$ cat src/rtl/i2c_pkg.sv
// ============================================================================
// Module      : i2c_pkg
// Description : Shared bus-state encoding and default tuning constants for
//               the I2C bus monitor.
// Revision    : 1.0 - initial release
// ============================================================================
`default_nettype none

package i2c_pkg;

    localparam int unsigned c_SYNC_STAGES = 2;
    localparam int unsigned c_FILTER_LEN  = 4;
    localparam int unsigned c_STRETCH_MIN = 8;

    typedef enum logic [0:0] {
        IDLE = 1'b0,
        BUSY = 1'b1
    } bus_state_t;

endpackage

`default_nettype wire

$ cat src/rtl/i2c_glitch_filter.sv
// ============================================================================
// Module      : i2c_glitch_filter
// Description : Flop synchroniser plus persistence filter for one bus line,
//               with registered edge pulses and their next-cycle look-ahead.
// Revision    : 1.0 - initial release
// ============================================================================
`default_nettype none

module i2c_glitch_filter
    import i2c_pkg::*;
#(
    parameter int unsigned SYNC_STAGES = c_SYNC_STAGES,
    parameter int unsigned FILTER_LEN  = c_FILTER_LEN
) (
    input  logic clk,
    input  logic rst,
    input  logic i_raw,
    output logic o_level,
    output logic o_rise,
    output logic o_fall,
    output logic o_rise_nxt,
    output logic o_fall_nxt
);

    localparam logic [3:0] c_LAST = 4'(FILTER_LEN - 1);

    logic [SYNC_STAGES-1:0] r_sync;
    logic                   r_level;
    logic                   r_rise;
    logic                   r_fall;
    logic [3:0]             r_cnt;

    logic w_sync;
    logic w_diff;
    logic w_hit;

    assign w_sync = r_sync[SYNC_STAGES-1];
    assign w_diff = (w_sync != r_level);
    // Accept the new level on the FILTER_LEN-th consecutive differing cycle.
    assign w_hit  = w_diff && (r_cnt == c_LAST);

    always_ff @(posedge clk) begin
        if (rst) begin
            r_sync  <= '1;
            r_level <= 1'b1;
            r_rise  <= 1'b0;
            r_fall  <= 1'b0;
            r_cnt   <= '0;
        end else begin
            r_sync <= {r_sync[SYNC_STAGES-2:0], i_raw};
            r_rise <= w_hit & w_sync;
            r_fall <= w_hit & ~w_sync;
            if (w_hit) begin
                r_level <= w_sync;
                r_cnt   <= '0;
            end else if (w_diff) begin
                r_cnt <= r_cnt + 4'd1;
            end else begin
                r_cnt <= '0;
            end
        end
    end

    assign o_level    = r_level;
    assign o_rise     = r_rise;
    assign o_fall     = r_fall;
    assign o_rise_nxt = w_hit & w_sync;
    assign o_fall_nxt = w_hit & ~w_sync;

endmodule

`default_nettype wire

$ cat src/rtl/i2c_bus_monitor.sv
// ============================================================================
// Module      : i2c_bus_monitor
// Description : Filters SCL/SDA, detects START/repeated-START/STOP, tracks bus
//               busy state, bit count, slave clock stretch and (optionally,
//               macro I2C_BUS_MONITOR_ARB_LOST_EN) arbitration loss.
// Revision    : 1.0 - initial release
// ============================================================================
`default_nettype none

module i2c_bus_monitor
    import i2c_pkg::*;
#(
    parameter int unsigned SYNC_STAGES = c_SYNC_STAGES,
    parameter int unsigned FILTER_LEN  = c_FILTER_LEN,
    parameter int unsigned STRETCH_MIN = c_STRETCH_MIN
) (
    input  logic       i2c_core_clock_i,
    input  logic       reset_bit_i,
    input  logic       scl_i,
    input  logic       sda_i,
    input  logic       master_scl_oe_i,
    input  logic       master_scl_i,
    input  logic       master_sda_oe_i,
    input  logic       master_sda_i,
    input  logic       arb_clr_i,
    output logic       scl_o,
    output logic       sda_o,
    output logic       scl_rise_o,
    output logic       scl_fall_o,
    output logic       start_det_o,
    output logic       rep_start_det_o,
    output logic       stop_det_o,
    output logic       bus_busy_o,
    output logic [3:0] bit_cnt_o,
    output logic       arb_lost_o,
    output logic       scl_stretch_o
);

    localparam logic [7:0] c_STRETCH_SAT = 8'(STRETCH_MIN);
    localparam logic [3:0] c_BIT_WRAP    = 4'd9;

    logic w_scl_level, w_scl_rise, w_scl_fall, w_scl_rise_nxt, w_scl_fall_nxt;
    logic w_sda_level, w_sda_rise, w_sda_fall, w_sda_rise_nxt, w_sda_fall_nxt;

    i2c_glitch_filter #(.SYNC_STAGES(SYNC_STAGES), .FILTER_LEN(FILTER_LEN)) u_scl_filter (
        .clk        (i2c_core_clock_i),
        .rst        (reset_bit_i),
        .i_raw      (scl_i),
        .o_level    (w_scl_level),
        .o_rise     (w_scl_rise),
        .o_fall     (w_scl_fall),
        .o_rise_nxt (w_scl_rise_nxt),
        .o_fall_nxt (w_scl_fall_nxt)
    );

    i2c_glitch_filter #(.SYNC_STAGES(SYNC_STAGES), .FILTER_LEN(FILTER_LEN)) u_sda_filter (
        .clk        (i2c_core_clock_i),
        .rst        (reset_bit_i),
        .i_raw      (sda_i),
        .o_level    (w_sda_level),
        .o_rise     (w_sda_rise),
        .o_fall     (w_sda_fall),
        .o_rise_nxt (w_sda_rise_nxt),
        .o_fall_nxt (w_sda_fall_nxt)
    );

    // Conditions are evaluated against the filtered values that appear at this
    // edge, so the detection pulses line up with the sda_o transition.
    logic w_scl_held_high;
    logic w_start;
    logic w_stop;
    logic w_sda_edge_unused;

    assign w_scl_held_high   = w_scl_level & ~w_scl_fall_nxt & ~w_scl_rise_nxt;
    assign w_start           = w_sda_fall_nxt & w_scl_held_high;
    assign w_stop            = w_sda_rise_nxt & w_scl_held_high;
    assign w_sda_edge_unused = &{1'b0, w_sda_rise, w_sda_fall};

    bus_state_t r_state;
    logic       r_start;
    logic       r_rep_start;
    logic       r_stop;
    logic [3:0] r_bit_cnt;

    always_ff @(posedge i2c_core_clock_i) begin
        if (reset_bit_i) begin
            r_state     <= IDLE;
            r_start     <= 1'b0;
            r_rep_start <= 1'b0;
            r_stop      <= 1'b0;
            r_bit_cnt   <= '0;
        end else begin
            r_start     <= 1'b0;
            r_rep_start <= 1'b0;
            r_stop      <= 1'b0;
            if (w_start) begin
                r_start     <= (r_state == IDLE);
                r_rep_start <= (r_state == BUSY);
                r_state     <= BUSY;
                r_bit_cnt   <= '0;
            end else if (w_stop) begin
                r_stop    <= 1'b1;
                r_state   <= IDLE;
                r_bit_cnt <= '0;
            end else if (w_scl_rise_nxt && (r_state == BUSY)) begin
                r_bit_cnt <= (r_bit_cnt == c_BIT_WRAP) ? 4'd1 : r_bit_cnt + 4'd1;
            end
        end
    end

    // Stretch: master has released SCL yet the bus keeps it low.
    logic       w_stretch_cond;
    logic [7:0] r_stretch_cnt;

    assign w_stretch_cond = (~master_scl_oe_i | master_scl_i) & ~w_scl_level;

    always_ff @(posedge i2c_core_clock_i) begin
        if (reset_bit_i || !w_stretch_cond) begin
            r_stretch_cnt <= '0;
        end else if (r_stretch_cnt != c_STRETCH_SAT) begin
            r_stretch_cnt <= r_stretch_cnt + 8'd1;
        end
    end

`ifdef I2C_BUS_MONITOR_ARB_LOST_EN
    logic r_arb_lost;

    always_ff @(posedge i2c_core_clock_i) begin
        if (reset_bit_i) begin
            r_arb_lost <= 1'b0;
        end else if (w_scl_rise && master_sda_oe_i && master_sda_i && !w_sda_level) begin
            r_arb_lost <= 1'b1;
        end else if (arb_clr_i) begin
            r_arb_lost <= 1'b0;
        end
    end

    assign arb_lost_o = r_arb_lost;
`else
    logic w_arb_unused;

    assign w_arb_unused = &{1'b0, arb_clr_i, master_sda_oe_i, master_sda_i};
    assign arb_lost_o   = 1'b0;
`endif

    assign scl_o           = w_scl_level;
    assign sda_o           = w_sda_level;
    assign scl_rise_o      = w_scl_rise;
    assign scl_fall_o      = w_scl_fall;
    assign start_det_o     = r_start;
    assign rep_start_det_o = r_rep_start;
    assign stop_det_o      = r_stop;
    assign bus_busy_o      = (r_state == BUSY);
    assign bit_cnt_o       = r_bit_cnt;
    assign scl_stretch_o   = w_stretch_cond & (r_stretch_cnt == c_STRETCH_SAT);

endmodule

`default_nettype wire

$ cat config.mk
export PLATFORM = asap7
export DESIGN_NAME = i2c_bus_monitor
export DESIGN_NICKNAME = d
export VERILOG_FILES = /design/src/rtl/i2c_pkg.sv /design/src/rtl/i2c_glitch_filter.sv /design/src/rtl/i2c_bus_monitor.sv
export SDC_FILE = /design/constraint.sdc
export NUM_CORES = 1
export LEC_CHECK = 0
export ABC_AREA = 1
export ABC_CLOCK_PERIOD_IN_PS = 200
export BUFFER_PORTS_ARGS = -buffer_cell BUFx2_ASAP7_75t_R
export CORE_MARGIN = 1
export CORE_UTILIZATION = 30
export CORNER = BC
export DETAILED_ROUTE_END_ITERATION = 6
export GPL_TIMING_DRIVEN = 0
export PLACE_DENSITY = 0.47
export SLEW_MARGIN = 20
export SYNTH_ARGS = -nofsm -noshare
export SYNTH_HDL_FRONTEND = slang
export SYNTH_HIERARCHICAL = 1
export SYNTH_MINIMUM_KEEP_SIZE = 0
export SYNTH_SLANG_ARGS = --single-unit
export TNS_END_PERCENT = 50
$ cat constraint.sdc
# times in ps, capacitances in fF
create_clock -name i2c_core_clock_i -period 200 [get_ports i2c_core_clock_i]
set_input_delay 10 -clock i2c_core_clock_i [delete_from_list [all_inputs] [get_ports i2c_core_clock_i]]
set_output_delay 10 -clock i2c_core_clock_i [all_outputs]
set_load 2 [all_outputs]
# Word level (Yosys, flattened, before mapping)
# Cells that the tools add are included.
op_classes:
  add_sub_neg: 4
  n_eq_ne: 7
  n_mux: 4
  bitwise_logic: 21
  reduce_logical: 11
op_table:
  columns: ["op", "count"]
  rows:
  - ["adder 4 x 1 -> 4 bit (second input constant)", 3]
  - ["AND 1 bit", 10]
  - ["inverter 1 bit", 10]
  - ["OR reduction 3 bit", 3]
  - ["adder 8 x 1 -> 8 bit (second input constant)", 1]
  - ["== test 4 x 2 -> 1 bit (second input constant)", 2]
  - ["== test 8 x 4 -> 1 bit (second input constant)", 1]
  - ["!= test 8 x 4 -> 1 bit (second input constant)", 1]
  - ["== test 4 bit (second input constant)", 1]
  - ["two-way mux 4 bit", 1]
  - ["OR reduction 2 bit", 2]
  - ["logical AND 1 bit", 3]
  - ["two-way mux 1 bit", 3]
  - ["!= test 1 bit", 2]
  - ["nonzero test 2 bit", 1]
  - ["logical NOT 1 bit", 1]
  - ["logical OR 1 bit", 1]
  - ["OR 1 bit", 1]
word_totals:
  ff_bits: 32
  input_bits: 9
  out_inout_bits: 14
  elab_cells: 61

# Depth between registers and ports, before layout
# Gate-level depths: netlist of the first run.
logic_depth:
  depth_word: 9
  mapped_depth: 9
  ltp_nobuf: 9

# Modules after synthesis
# Netlist of the first run, hierarchy kept.
by_module_without_submodules:
  columns: ["mod", "instances", "cells_per_inst", "area_per_inst_um2", "seq_area_each_um2"]
  rows:
  - ["i2c_bus_monitor", 1, 101, 13.384, 4.666]
  - ["i2c_glitch_filter", 2, 44, 6.284, 2.624]

# Worst setup path after synthesis of the first run
# Ideal clock, no wire load.
synth_path:
  kind: "register to register"
  from: "register u_scl_filter.r_cnt[0]"
  to: "register r_bit_cnt[1], in the netlist bit_cnt_o[1]"
  setup_time_ps: 11.8
  arrival_ps: 177.0
  required_ps: 188.2
  setup_slack_ps: 11.2
  stages_incl_launch_ff: 9
  n_path_buf: 0
  synth_period_minus_slack_ps: 188.8
  cell_sequence: "DFFHQNx1 -> NOR2x2 -> NAND2x2 -> NOR2x1 -> INVx2 -> NOR2x2 -> NAND2x1 -> OA21x2 -> NOR3x2"
synth_between:
  elab_cells_between_ends: 12
  classes_between: "eq/ne: 1; bitwise: 8; reduce/logical: 3"
synth_lines:
  columns: ["element", "line_no", "text"]
  rows:
  - ["start, declared", "i2c_glitch_filter.sv:31", "logic [3:0] r_cnt;"]
  - ["start signal, assigned", "i2c_glitch_filter.sv:57", "r_cnt <= r_cnt + 4'd1;"]
  - ["== test 4 x 2 -> 1 bit (*)", "i2c_glitch_filter.sv:40", "assign w_hit = w_diff && (r_cnt == c_LAST);"]
  - ["logical AND 1 bit (*)", "i2c_glitch_filter.sv:40", null]
  - ["AND 1 bit (*)", "i2c_glitch_filter.sv:67", "assign o_rise_nxt = w_hit & w_sync;"]
  - ["named net w_scl_rise_nxt", "i2c_bus_monitor.sv:42", "logic w_scl_level, w_scl_rise, w_scl_fall, w_scl_rise_nxt, w_scl_fall_nxt;"]
  - ["inverter 1 bit", "i2c_bus_monitor.sv:74", "assign w_scl_held_high = w_scl_level & ~w_scl_fall_nxt & ~w_scl_rise_nxt;"]
  - ["AND 1 bit", "i2c_bus_monitor.sv:74", null]
  - ["AND 1 bit, on equally long branches", "i2c_bus_monitor.sv:75, i2c_bus_monitor.sv:76", null]
  - ["OR reduction 3 bit (no line)", null, null]
  - ["end signal, assigned", "i2c_bus_monitor.sv:106", "r_bit_cnt <= (r_bit_cnt == c_BIT_WRAP) ? 4'd1 : r_bit_cnt + 4'd1;"]
  - ["end, declared", "i2c_bus_monitor.sv:83", "logic [3:0] r_bit_cnt;"]
# Mark *: on every way through the listed nets, which the timed path passes. The rest lies on a longest branch.
# A chain may end at the register's enable or synchronous reset.

# Worst setup path in the final report of the first run
layout_path:
  from: "register u_scl_filter.r_cnt[0]"
  to: "register r_bit_cnt[3], in the netlist bit_cnt_o[3]"
# The elaborated chain is that of the path after synthesis.

==> results.json, run 1 <==
{
  "cts.sinks": 32,
  "worstPathRequired_ps": 229,
  "first_pass_iters": 2,
  "r2r-start": "u_scl_filter/r_cnt[0]$_SDFF_PP0_",
  "drt-m2-wl_um": 146,
  "start_kind": "flip-flop",
  "regToRegSetupSlack_ps": 14,
  "ios": 23,
  "setup_tns_ps": 0,
  "n_antenna_cell": 0,
  "grt_max_degree": 12,
  "nFillCells": 410,
  "period_share_pct": 92.8,
  "setup_viol": 0,
  "wl_m3_um": 133,
  "p_total_mw": 0.460,
  "gp_congestion": 0.493,
  "ir_drop_mv": 4.01,
  "ant_nets": 0,
  "post_drt_via_cell_ratio": 4.67,
  "final-seq-area_um2": 9.33,
  "synth_nets": 192,
  "max-cap-violations": 0,
  "min-delay-start": "reset_bit_i",
  "status": "finished clean",
  "wl_per_cell_um": 1.10,
  "post-dp-hpwl_um": 249,
  "syn_area_per_cell_um2": 0.137,
  "fp.dieArea_um2": 124,
  "min_period_ps": 186,
  "worst_slack_ps": 14.4,
  "p_int_mw": 0.362,
  "p_per_area_nw_per_um2": 15400,
  "num_vias": 1316,
  "drive_gt1_share_pct": 44.9,
  "layout_common_cells": "DFFHQNx1 (32), BUFx2 (31), INVx1 (27), NAND2x1 (20), NOR2x2 (18)",
  "fp.dieH_um": 11.1,
  "hold_depth": 3,
  "critPathCaptureType": "flip-flop",
  "nNetsFinal": 224,
  "m3_usage_pct": 5.86,
  "rsz0062_at_grt": "false",
  "min_path_type": "input port to flip-flop",
  "reg2reg_to": "bit_cnt_o[3]$_SDFFE_PP0P_",
  "syn_inst": 183,
  "yosys_warnings": 34,
  "rr_worst_depth": 8,
  "min_to": "bus_busy_o$_SDFFE_PP0P_",
  "combPwrFrac_pct": 4.1,
  "m4WireLength_um": 17,
  "grt.overflow.total": 0,
  "cts_tree": "built",
  "drv_slew": 0,
  "place_ws_ps": 0.589,
  "area_delta_synth_final_pct": 19.0,
  "criticalPathCategory": "flip-flop to flip-flop",
  "grt_usage_pct": 3.51,
  "top_usage_layer": "M2",
  "die_w_um": 11.1,
  "use_m2_pct": 8.25,
  "rows": 33,
  "path_clk_slew_ps": 24,
  "port_buffers": 18,
  "cts_made_buffers": 5,
  "grt_pass1_wl_um": 544,
  "leakage_nw": 18.3,
  "skew_ps": 2.92,
  "slew_headroom_pct": 85.7,
  "p_clk_share_pct": 43.2,
  "cts_root_buf": "BUFx2",
  "h-tree-depth": 2,
  "worstMarginPinSlew_ps": 45.9,
  "drc": 0,
  "ctsLongestPathBuffers": 2,
  "grt_pass1_vias": 1231,
  "drt_iter0_markers": 19,
  "hold_viol_final": 0,
  "syn_area_um2": 25.0,
  "switchingPower_mw": 0.0985,
  "finalWirelength_um": 311,
  "m4_usage_pct": 1.60,
  "coreArea_um2": 80.8,
  "swShare_pct": 21.4,
  "seq_power_share_pct": 52.7,
  "multi_input_area_um2": 13.5,
  "clock_latency_ps": 37,
  "final_common_cell": "DFFHQNx1",
  "path_max_fanout": 4,
  "cp.arrival_ps": 215,
  "fmax_ghz": 5.39,
  "initial_core_util_pct": 31.0
}
==> through the flow <==
step,cells,util [%],instance area (um^2),hold slack [ps]
5_1_grt,282,36.9,29.8,3.26
2_1_floorplan,183,-,25.0,4.73
6_report,282,36.9,29.8,3.33
3_3_place_gp,267,35.0,28.3,26.1
4_1_cts,282,36.8,29.7,1.65
3_5_place_dp,267,35.0,28.3,26.1
==> critical path, stage by stage, from the launching register on <==
cell,delay [ps]
DFFHQNx1,50
NOR2x2,19
NAND2x2,22
NOR2x2,19
INVx2,11
NOR2x2,11
NAND2x1,16
NOR3x1,16
NOR3x2,11
==> registers in the layout, indices dropped and copies added (netlist names) <==
name and flops:
u_scl_filter/r_cnt 4, stop_det_o 1, u_sda_filter/r_cnt 4, u_sda_filter/r_sync 2, u_scl_filter/o_rise 1, start_det_o 1, bit_cnt_o 4, u_scl_filter/o_level 1
u_scl_filter/o_fall 1, u_scl_filter/r_sync 2, r_stretch_cnt 8, rep_start_det_o 1, bus_busy_o 1, u_sda_filter/o_level 1
==> power by group through the flow <==
| stage | clock network (mW) | registers [mW] | logic (mW) |
|---|---|---|---|
| 4_1_cts | 0.205 | 0.243 | 0.0189 |
| 6_report | 0.199 | 0.243 | 0.0188 |
| 3_3_place_gp | 0 | 0.252 | 0.0160 |
| 2_1_floorplan | 0 | 0.252 | 0.0115 |
| 3_5_place_dp | 0 | 0.252 | 0.0161 |
| 5_1_grt | 0.211 | 0.243 | 0.0199 |
==> layer usage <==
layer,part of all wire (%),up-vias
M5,4.5,0
M3,43,29
M6,0,0
M7,0,-
M1,-,597
M2,47,676
M4,5.5,14
==> timing repair <==
| item | 4_1_cts | 5_1_grt |
|---|---|---|
| setup endpoints to repair | 0 | 3 |
| gates resized for setup | 0 | 1 |
| hold buffers | 7 | 0 |
| endpoints found under the hold margin | 6 | 0 |
| setup buffers | 0 | 0 |
==> area by class of cell <==
class	count	share of cell area, %
buffer	2	0.734
multi-input combinational	109	45.3
clock buffer	8	3.18
timing repair buffer	25	6.12
inverter	39	6.75
sequential	32	31.3
tap	66	6.46
tie	1	0.147
==> how the worst max path moves through the flow <==
| stage | start | to | slack (ps) | cells after the start |
|---|---|---|---|---|
| 2_1_floorplan | u_scl_filter/r_cnt[0]$_SDFF_PP0_ | bit_cnt_o[1]$_SDFFE_PP0P_ | 11 | 8 |
| 3_3_place_gp | u_scl_filter/r_cnt[0]$_SDFF_PP0_ | bit_cnt_o[3]$_SDFFE_PP0P_ | 2 | 7 |
| 3_5_place_dp | u_scl_filter/r_cnt[0]$_SDFF_PP0_ | bit_cnt_o[3]$_SDFFE_PP0P_ | 0.6 | 7 |
| 4_1_cts | u_scl_filter/r_cnt[0]$_SDFF_PP0_ | bit_cnt_o[2]$_SDFFE_PP0P_ | 4 | 7 |
| 5_1_grt | u_scl_filter/r_cnt[0]$_SDFF_PP0_ | bit_cnt_o[3]$_SDFFE_PP0P_ | 5 | 8 |
| 6_report | u_scl_filter/r_cnt[0]$_SDFF_PP0_ | bit_cnt_o[3]$_SDFFE_PP0P_ | 14 | 8 |
Note: power is estimated with default switching activity, not from simulation.
==> run 2, diff against run 1 <==
--- a/config.mk
+++ b/config.mk
@@ -8,7 +8,7 @@
 export ABC_AREA = 1
 export ABC_CLOCK_PERIOD_IN_PS = 200
 export BUFFER_PORTS_ARGS = -buffer_cell BUFx2_ASAP7_75t_R
-export CORE_MARGIN = 1
+export CORE_MARGIN = 1.2
 export CORE_UTILIZATION = 30
 export CORNER = BC
 export DETAILED_ROUTE_END_ITERATION = 6
==> constraint.sdc (replaced) <==
# times in ps, capacitances in fF
create_clock -name i2c_core_clock_i -period 200 [get_ports i2c_core_clock_i]
set_input_delay 40 -clock i2c_core_clock_i [delete_from_list [all_inputs] [get_ports i2c_core_clock_i]]
set_output_delay 40 -clock i2c_core_clock_i [all_outputs]
set_load 2 [all_outputs]
==> results.json, run 2 (same netlist as run 1, synthesis figures left out) <==
{
  "dp_cells": 267,
  "drt-m2-wl_um": 149,
  "hold_depth": 2,
  "post-dp-hpwl_um": 255,
  "p_per_area_nw_per_um2": 14100,
  "fp.dieArea_um2": 133,
  "final_common_cell": "DFFHQNx1",
  "h-tree-depth": 2,
  "drc": 0,
  "critPathMaxStageDelay_ps": 54,
  "n_antenna_cell": 0,
  "cp.arrival_ps": 155,
  "placed_cell_area_um2": 28.3,
  "path_clk_slew_ps": 23,
  "min_to": "u_sda_filter/r_sync[0]$_SDFF_PP1_",
  "holdWs_ps": 13.8,
  "regToRegSetupSlack_ps": 16,
  "grt_pass1_vias": 1301,
  "grt_max_degree": 12,
  "fin_area_um2": 29.7,
  "cts_tree": "built",
  "setup_tns_ps": 0,
  "nNetsFinal": 224,
  "crit_slowest_cell": "DFFHQNx2",
  "layout.core_utilization_pct": 36.8,
  "drv_slew": 0,
  "initial_core_util_pct": 31.0,
  "largest_register": "r_stretch_cnt",
  "holdBufCountCts": 0,
  "ant_nets": 0,
  "cts_made_buffers": 5,
  "first_pass_iters": 2,
  "skew_ps": 3.54,
  "r2r-start": "u_scl_filter/r_cnt[0]$_SDFF_PP0_",
  "critPathCaptureType": "primary output",
  "slew_headroom_pct": 85.8,
  "path_buf_inv": 1,
  "hold_viol_final": 0,
  "worstPathRequired_ps": 160,
  "min_period_ps": 195,
  "wl_m3_um": 136,
  "m4WireLength_um": 16,
  "fmax_ghz": 5.14,
  "multi_input_area_um2": 13.5,
  "fp.dieH_um": 11.5,
  "grt_usage_pct": 3.29,
  "place_ws_ps": 1.24,
  "nFillCells": 409,
  "cp_cell_sequence": "NAND2x1 -> NOR2x1 -> NAND2x1 -> NOR2x1 -> BUFx2",
  "ir_drop_mv": 3.09,
  "start_kind": "flip-flop",
  "post_drt_via_cell_ratio": 4.58,
  "ctsLongestPathBuffers": 2,
  "rows": 33,
  "wl_per_cell_um": 1.12,
  "min-delay-start": "sda_i",
  "clock_latency_ps": 38,
  "finalWirelength_um": 315,
  "port_buffers": 18,
  "period_share_pct": 97.3,
  "worstMarginPinSlew_ps": 45.5,
  "layout_common_cells": "DFFHQNx1 (30), INVx1 (27), BUFx2 (25), NAND2x1 (20), NOR2x2 (18)",
  "final-seq-area_um2": 9.36,
  "area_delta_synth_final_pct": 18.7,
  "status": "finished clean",
  "drt_iter0_markers": 12,
  "routed.top_layer": "M5",
  "ios": 23,
  "grt_pass1_wl_um": 565,
  "criticalPathCategory": "flip-flop to primary output",
  "largest_reg_flops": 8,
  "coreArea_um2": 80.8,
  "cts.sinks": 32,
  "setup_viol": 0,
  "max-cap-violations": 0,
  "die_w_um": 11.5,
  "leakage_nw": 18.9,
  "gp_congestion": 0.486,
  "path_max_fanout": 4,
  "rsz0062_at_grt": "true",
  "worst_slack_ps": 5.46,
  "cp_top_family": "flip-flops",
  "min_path_type": "input port to flip-flop",
  "rr_worst_depth": 8,
  "grt.overflow.total": 0,
  "cts_root_buf": "BUFx2",
  "num_vias": 1291,
  "instances_no_fill": 282,
  "drive_gt1_share_pct": 45.8,
  "reg2reg_to": "bit_cnt_o[3]$_SDFFE_PP0P_",
  "p_total_mw": 0.420
}
-- run 2: cell types whose count changed in the layout (fill, tap and decap cells not counted), sizes merged --
cell | previous run | this run
BUF | 35 | 34
INV | 39 | 40
-- run 2: repair_timing --
item / in CTS / in global routing
gates resized for setup: 1 / 2
hold endpoints to repair: 0 / 0
setup endpoints to repair: 1 / 3
pin swaps: 1 / 1
setup buffers: 3 / 4
-- run 2: where the power goes --
part | internal (mW) | leakage, nW | total (mW) | switching [mW]
clock network | 0.0763 | 0.538 | 0.162 | 0.0853
registers | 0.241 | 5.14 | 0.243 | 0.00181
logic | 0.00587 | 13.2 | 0.0159 | 0.0100
-- run 2: worst max path at each step --
stage | end | cells past startpoint | slack [ps] | startpoint
6_report | scl_stretch_o | 5 | 5 | r_stretch_cnt[5]$_SDFFE_PP0P_
5_1_grt | scl_stretch_o | 5 | -4 | r_stretch_cnt[5]$_SDFFE_PP0P_
4_1_cts | scl_stretch_o | 4 | 1 | u_scl_filter/o_level$_SDFFE_PP1P_
3_5_place_dp | bit_cnt_o[3]$_SDFFE_PP0P_ | 7 | 1 | u_scl_filter/r_cnt[0]$_SDFF_PP0_
3_3_place_gp | bit_cnt_o[3]$_SDFFE_PP0P_ | 7 | 1 | u_scl_filter/r_cnt[0]$_SDFF_PP0_
2_1_floorplan | bit_cnt_o[1]$_SDFFE_PP0P_ | 8 | 11 | u_scl_filter/r_cnt[0]$_SDFF_PP0_
-- run 2: final cells by class --
class	instances	area share [%]
tie cells	1	0.147
plain buffers	2	0.736
repair buffers	25	6.47
inverters	39	6.77
multi-input cells	109	45.4
well taps	66	6.47
clock inverters	1	0.245
clock buffers	7	2.26
flip-flops and latches	32	31.5
-- run 2: per-layer routing --
layer,vias up,track usage [%]
M7,-,0
M6,0,0
M5,0,1.50
M4,14,1.46
M3,31,5.59
M2,648,7.66
M1,598,-
==> run 3, diff against run 2 <==
--- a/config.mk
+++ b/config.mk
@@ -5,7 +5,6 @@
 export SDC_FILE = /design/constraint.sdc
 export NUM_CORES = 1
 export LEC_CHECK = 0
-export ABC_AREA = 1
 export ABC_CLOCK_PERIOD_IN_PS = 200
 export BUFFER_PORTS_ARGS = -buffer_cell BUFx2_ASAP7_75t_R
 export CORE_MARGIN = 1.2
==> results.json, run 3 <==
{
  "status": "complete, but fails checks",
  "violations": "setup timing",
  "grt_max_degree": 11,
  "cp_cell_sequence": "AND4x1 -> AND5x2 -> AND2x2 -> BUFx3",
  "fmax_ghz": 4.95,
  "rr_worst_depth": 6,
  "leakage_nw": 16.5,
  "rows": 30,
  "syn_area_per_cell_um2": 0.136,
  "gp_congestion": 0.492,
  "path_buf_inv": 1,
  "criticalPathCategory": "flip-flop to primary output",
  "finalWirelength_um": 320,
  "min_period_ps": 202,
  "ctsLongestPathBuffers": 2,
  "holdWs_ps": 14.3,
  "synth_nets": 160,
  "syn_inst": 151,
  "layout_common_cells": "DFFHQNx1 (29), BUFx2 (23), INVx1 (22), AND3x1 (20), AND2x2 (10)",
  "num_vias": 1317,
  "hold_viol_final": 0,
  "fp.dieArea_um2": 114,
  "post-dp-hpwl_um": 236,
  "max-cap-violations": 0,
  "reg2reg_to": "bit_cnt_o[0]$_SDFFE_PP0P_",
  "cp_top_family": "simple AND/OR/NAND/NOR gates",
  "post_drt_via_cell_ratio": 5.44,
  "min-delay-start": "scl_i",
  "critPathCaptureType": "primary output",
  "grt_usage_pct": 3.63,
  "worst_slack_ps": -1.94,
  "cts_root_buf": "BUFx2",
  "setup_viol": 1,
  "period_share_pct": 101,
  "path_clk_slew_ps": 24,
  "r2r-start": "u_scl_filter/r_cnt[2]$_SDFF_PP0_",
  "grt_pass1_wl_um": 527,
  "min_path_type": "input port to flip-flop",
  "cts.sinks": 32,
  "drv_slew": 0,
  "clock_latency_ps": 37,
  "final-seq-area_um2": 9.37,
  "min_to": "u_scl_filter/r_sync[0]$_SDFF_PP1_",
  "h-tree-depth": 2,
  "skew_ps": 2.92,
  "yosys_warnings": 34,
  "worstPathRequired_ps": 160,
  "drive_gt1_share_pct": 42.9,
  "fp.dieH_um": 10.7,
  "setup_tns_ps": -1.94,
  "die_w_um": 10.7,
  "area_delta_synth_final_pct": 22.0,
  "p_per_area_nw_per_um2": 18000,
  "hold_depth": 2,
  "dp_cells": 229,
  "multi_input_area_um2": 10.2,
  "grt.overflow.total": 0,
  "largest_reg_flops": 8,
  "instances_no_fill": 242,
  "coreArea_um2": 66.5,
  "layout.core_utilization_pct": 37.8,
  "nNetsFinal": 190,
  "rsz0062_at_grt": "true",
  "largest_register": "r_stretch_cnt",
  "n_antenna_cell": 0,
  "slew_headroom_pct": 87.7,
  "grt_pass1_vias": 1251,
  "port_buffers": 18,
  "worstMarginPinSlew_ps": 39.5,
  "ios": 23,
  "nFillCells": 324,
  "ir_drop_mv": 3.25,
  "initial_core_util_pct": 31.0,
  "final_common_cell": "DFFHQNx1",
  "p_total_mw": 0.453,
  "ant_nets": 0,
  "path_max_fanout": 2,
  "critPathMaxStageDelay_ps": 45,
  "drt_iter0_markers": 41,
  "first_pass_iters": 2,
  "syn_area_um2": 20.6,
  "cts_tree": "built",
  "crit_slowest_cell": "DFFHQNx2",
  "cp.arrival_ps": 162,
  "regToRegSetupSlack_ps": 13,
  "cts_made_buffers": 5,
  "holdBufCountCts": 0,
  "start_kind": "flip-flop",
  "drc": 0,
  "wl_per_cell_um": 1.32
}
run 3: cell count changes in the layout (fill, tap and decap cells not counted), moves of 7 or more:
cell,change
NOR2x2,-16
AND3x1,+14
NAND2x1,-12
NAND2x2,-12
AOI21x1,-10
AND2x2,+8
INVx2,-8
NOR2x1,-8
OR3x1,+7
run 3: worst register-to-register path, delay by kind of cell (launching register included):
kind,cells,stage delay [ps]
flip-flops,1,49
AO/OA/AOI/OAI,2,51
AND/OR/NAND/NOR,4,88
run 3: metrics by stage:
| stage | area, um^2 | setup WS, ps |
|---|---|---|
| after floorplan | 20.6 | 18.9 |
| after global placement | 23.7 | 9.90 |
| after detailed placement | 23.7 | 7.78 |
| after CTS | 25.0 | -7.78 |
| after global routing | 25.1 | -8.31 |
| final | 25.1 | -1.94 |
run 3: cell type report:
class / instances / area share (%)
inverters: 23 / 4.06
plain buffers: 1 / 0.290
multi-input cells: 94 / 40.4
repair buffers: 23 / 7.02
clock buffers: 8 / 3.77
well taps: 60 / 6.96
tie cells: 1 / 0.174
flip-flops and latches: 32 / 37.3
run 3: worst max path at each step:
| stage | startpoint | endpoint | slack, ps | cells after the start |
|---|---|---|---|---|
| after floorplan | u_scl_filter/r_cnt[2]$_SDFF_PP0_ | bit_cnt_o[0]$_SDFFE_PP0P_ | 19 | 6 |
| after global placement | u_scl_filter/r_cnt[2]$_SDFF_PP0_ | bit_cnt_o[0]$_SDFFE_PP0P_ | 10 | 6 |
| after detailed placement | u_scl_filter/r_cnt[2]$_SDFF_PP0_ | bit_cnt_o[0]$_SDFFE_PP0P_ | 8 | 6 |
| after CTS | r_stretch_cnt[1]$_SDFFE_PP0P_ | scl_stretch_o | -8 | 4 |
| after global routing | r_stretch_cnt[1]$_SDFFE_PP0P_ | scl_stretch_o | -8 | 4 |
| final | r_stretch_cnt[1]$_SDFFE_PP0P_ | scl_stretch_o | -2 | 4 |
run 3: power breakdown:
| part | internal [mW] | switching [mW] | total, mW |
|---|---|---|---|
| clock | 0.113 | 0.0852 | 0.198 |
| sequential | 0.241 | 0.00178 | 0.243 |
| combinational | 0.00569 | 0.00658 | 0.0123 |
run 3: repair_timing:
action                                  in CTS  in global routing
gates resized for setup                      4                  2
endpoints found under the setup margin       1                  1
pin swaps                                    3                  0
setup buffers                                4                  1
run 3: per-layer routing:
| layer | share of wire, % | track usage, % | wire [um] |
|---|---|---|---|
| M3 | 45 | 6.62 | 145 |
| M6 | 0 | 0 | 0 |
| M2 | 43 | 8.00 | 136 |
| M5 | 2.5 | 1.15 | 8 |
| M7 | 0 | 0 | 0 |
| M4 | 9.1 | 2.04 | 29 |
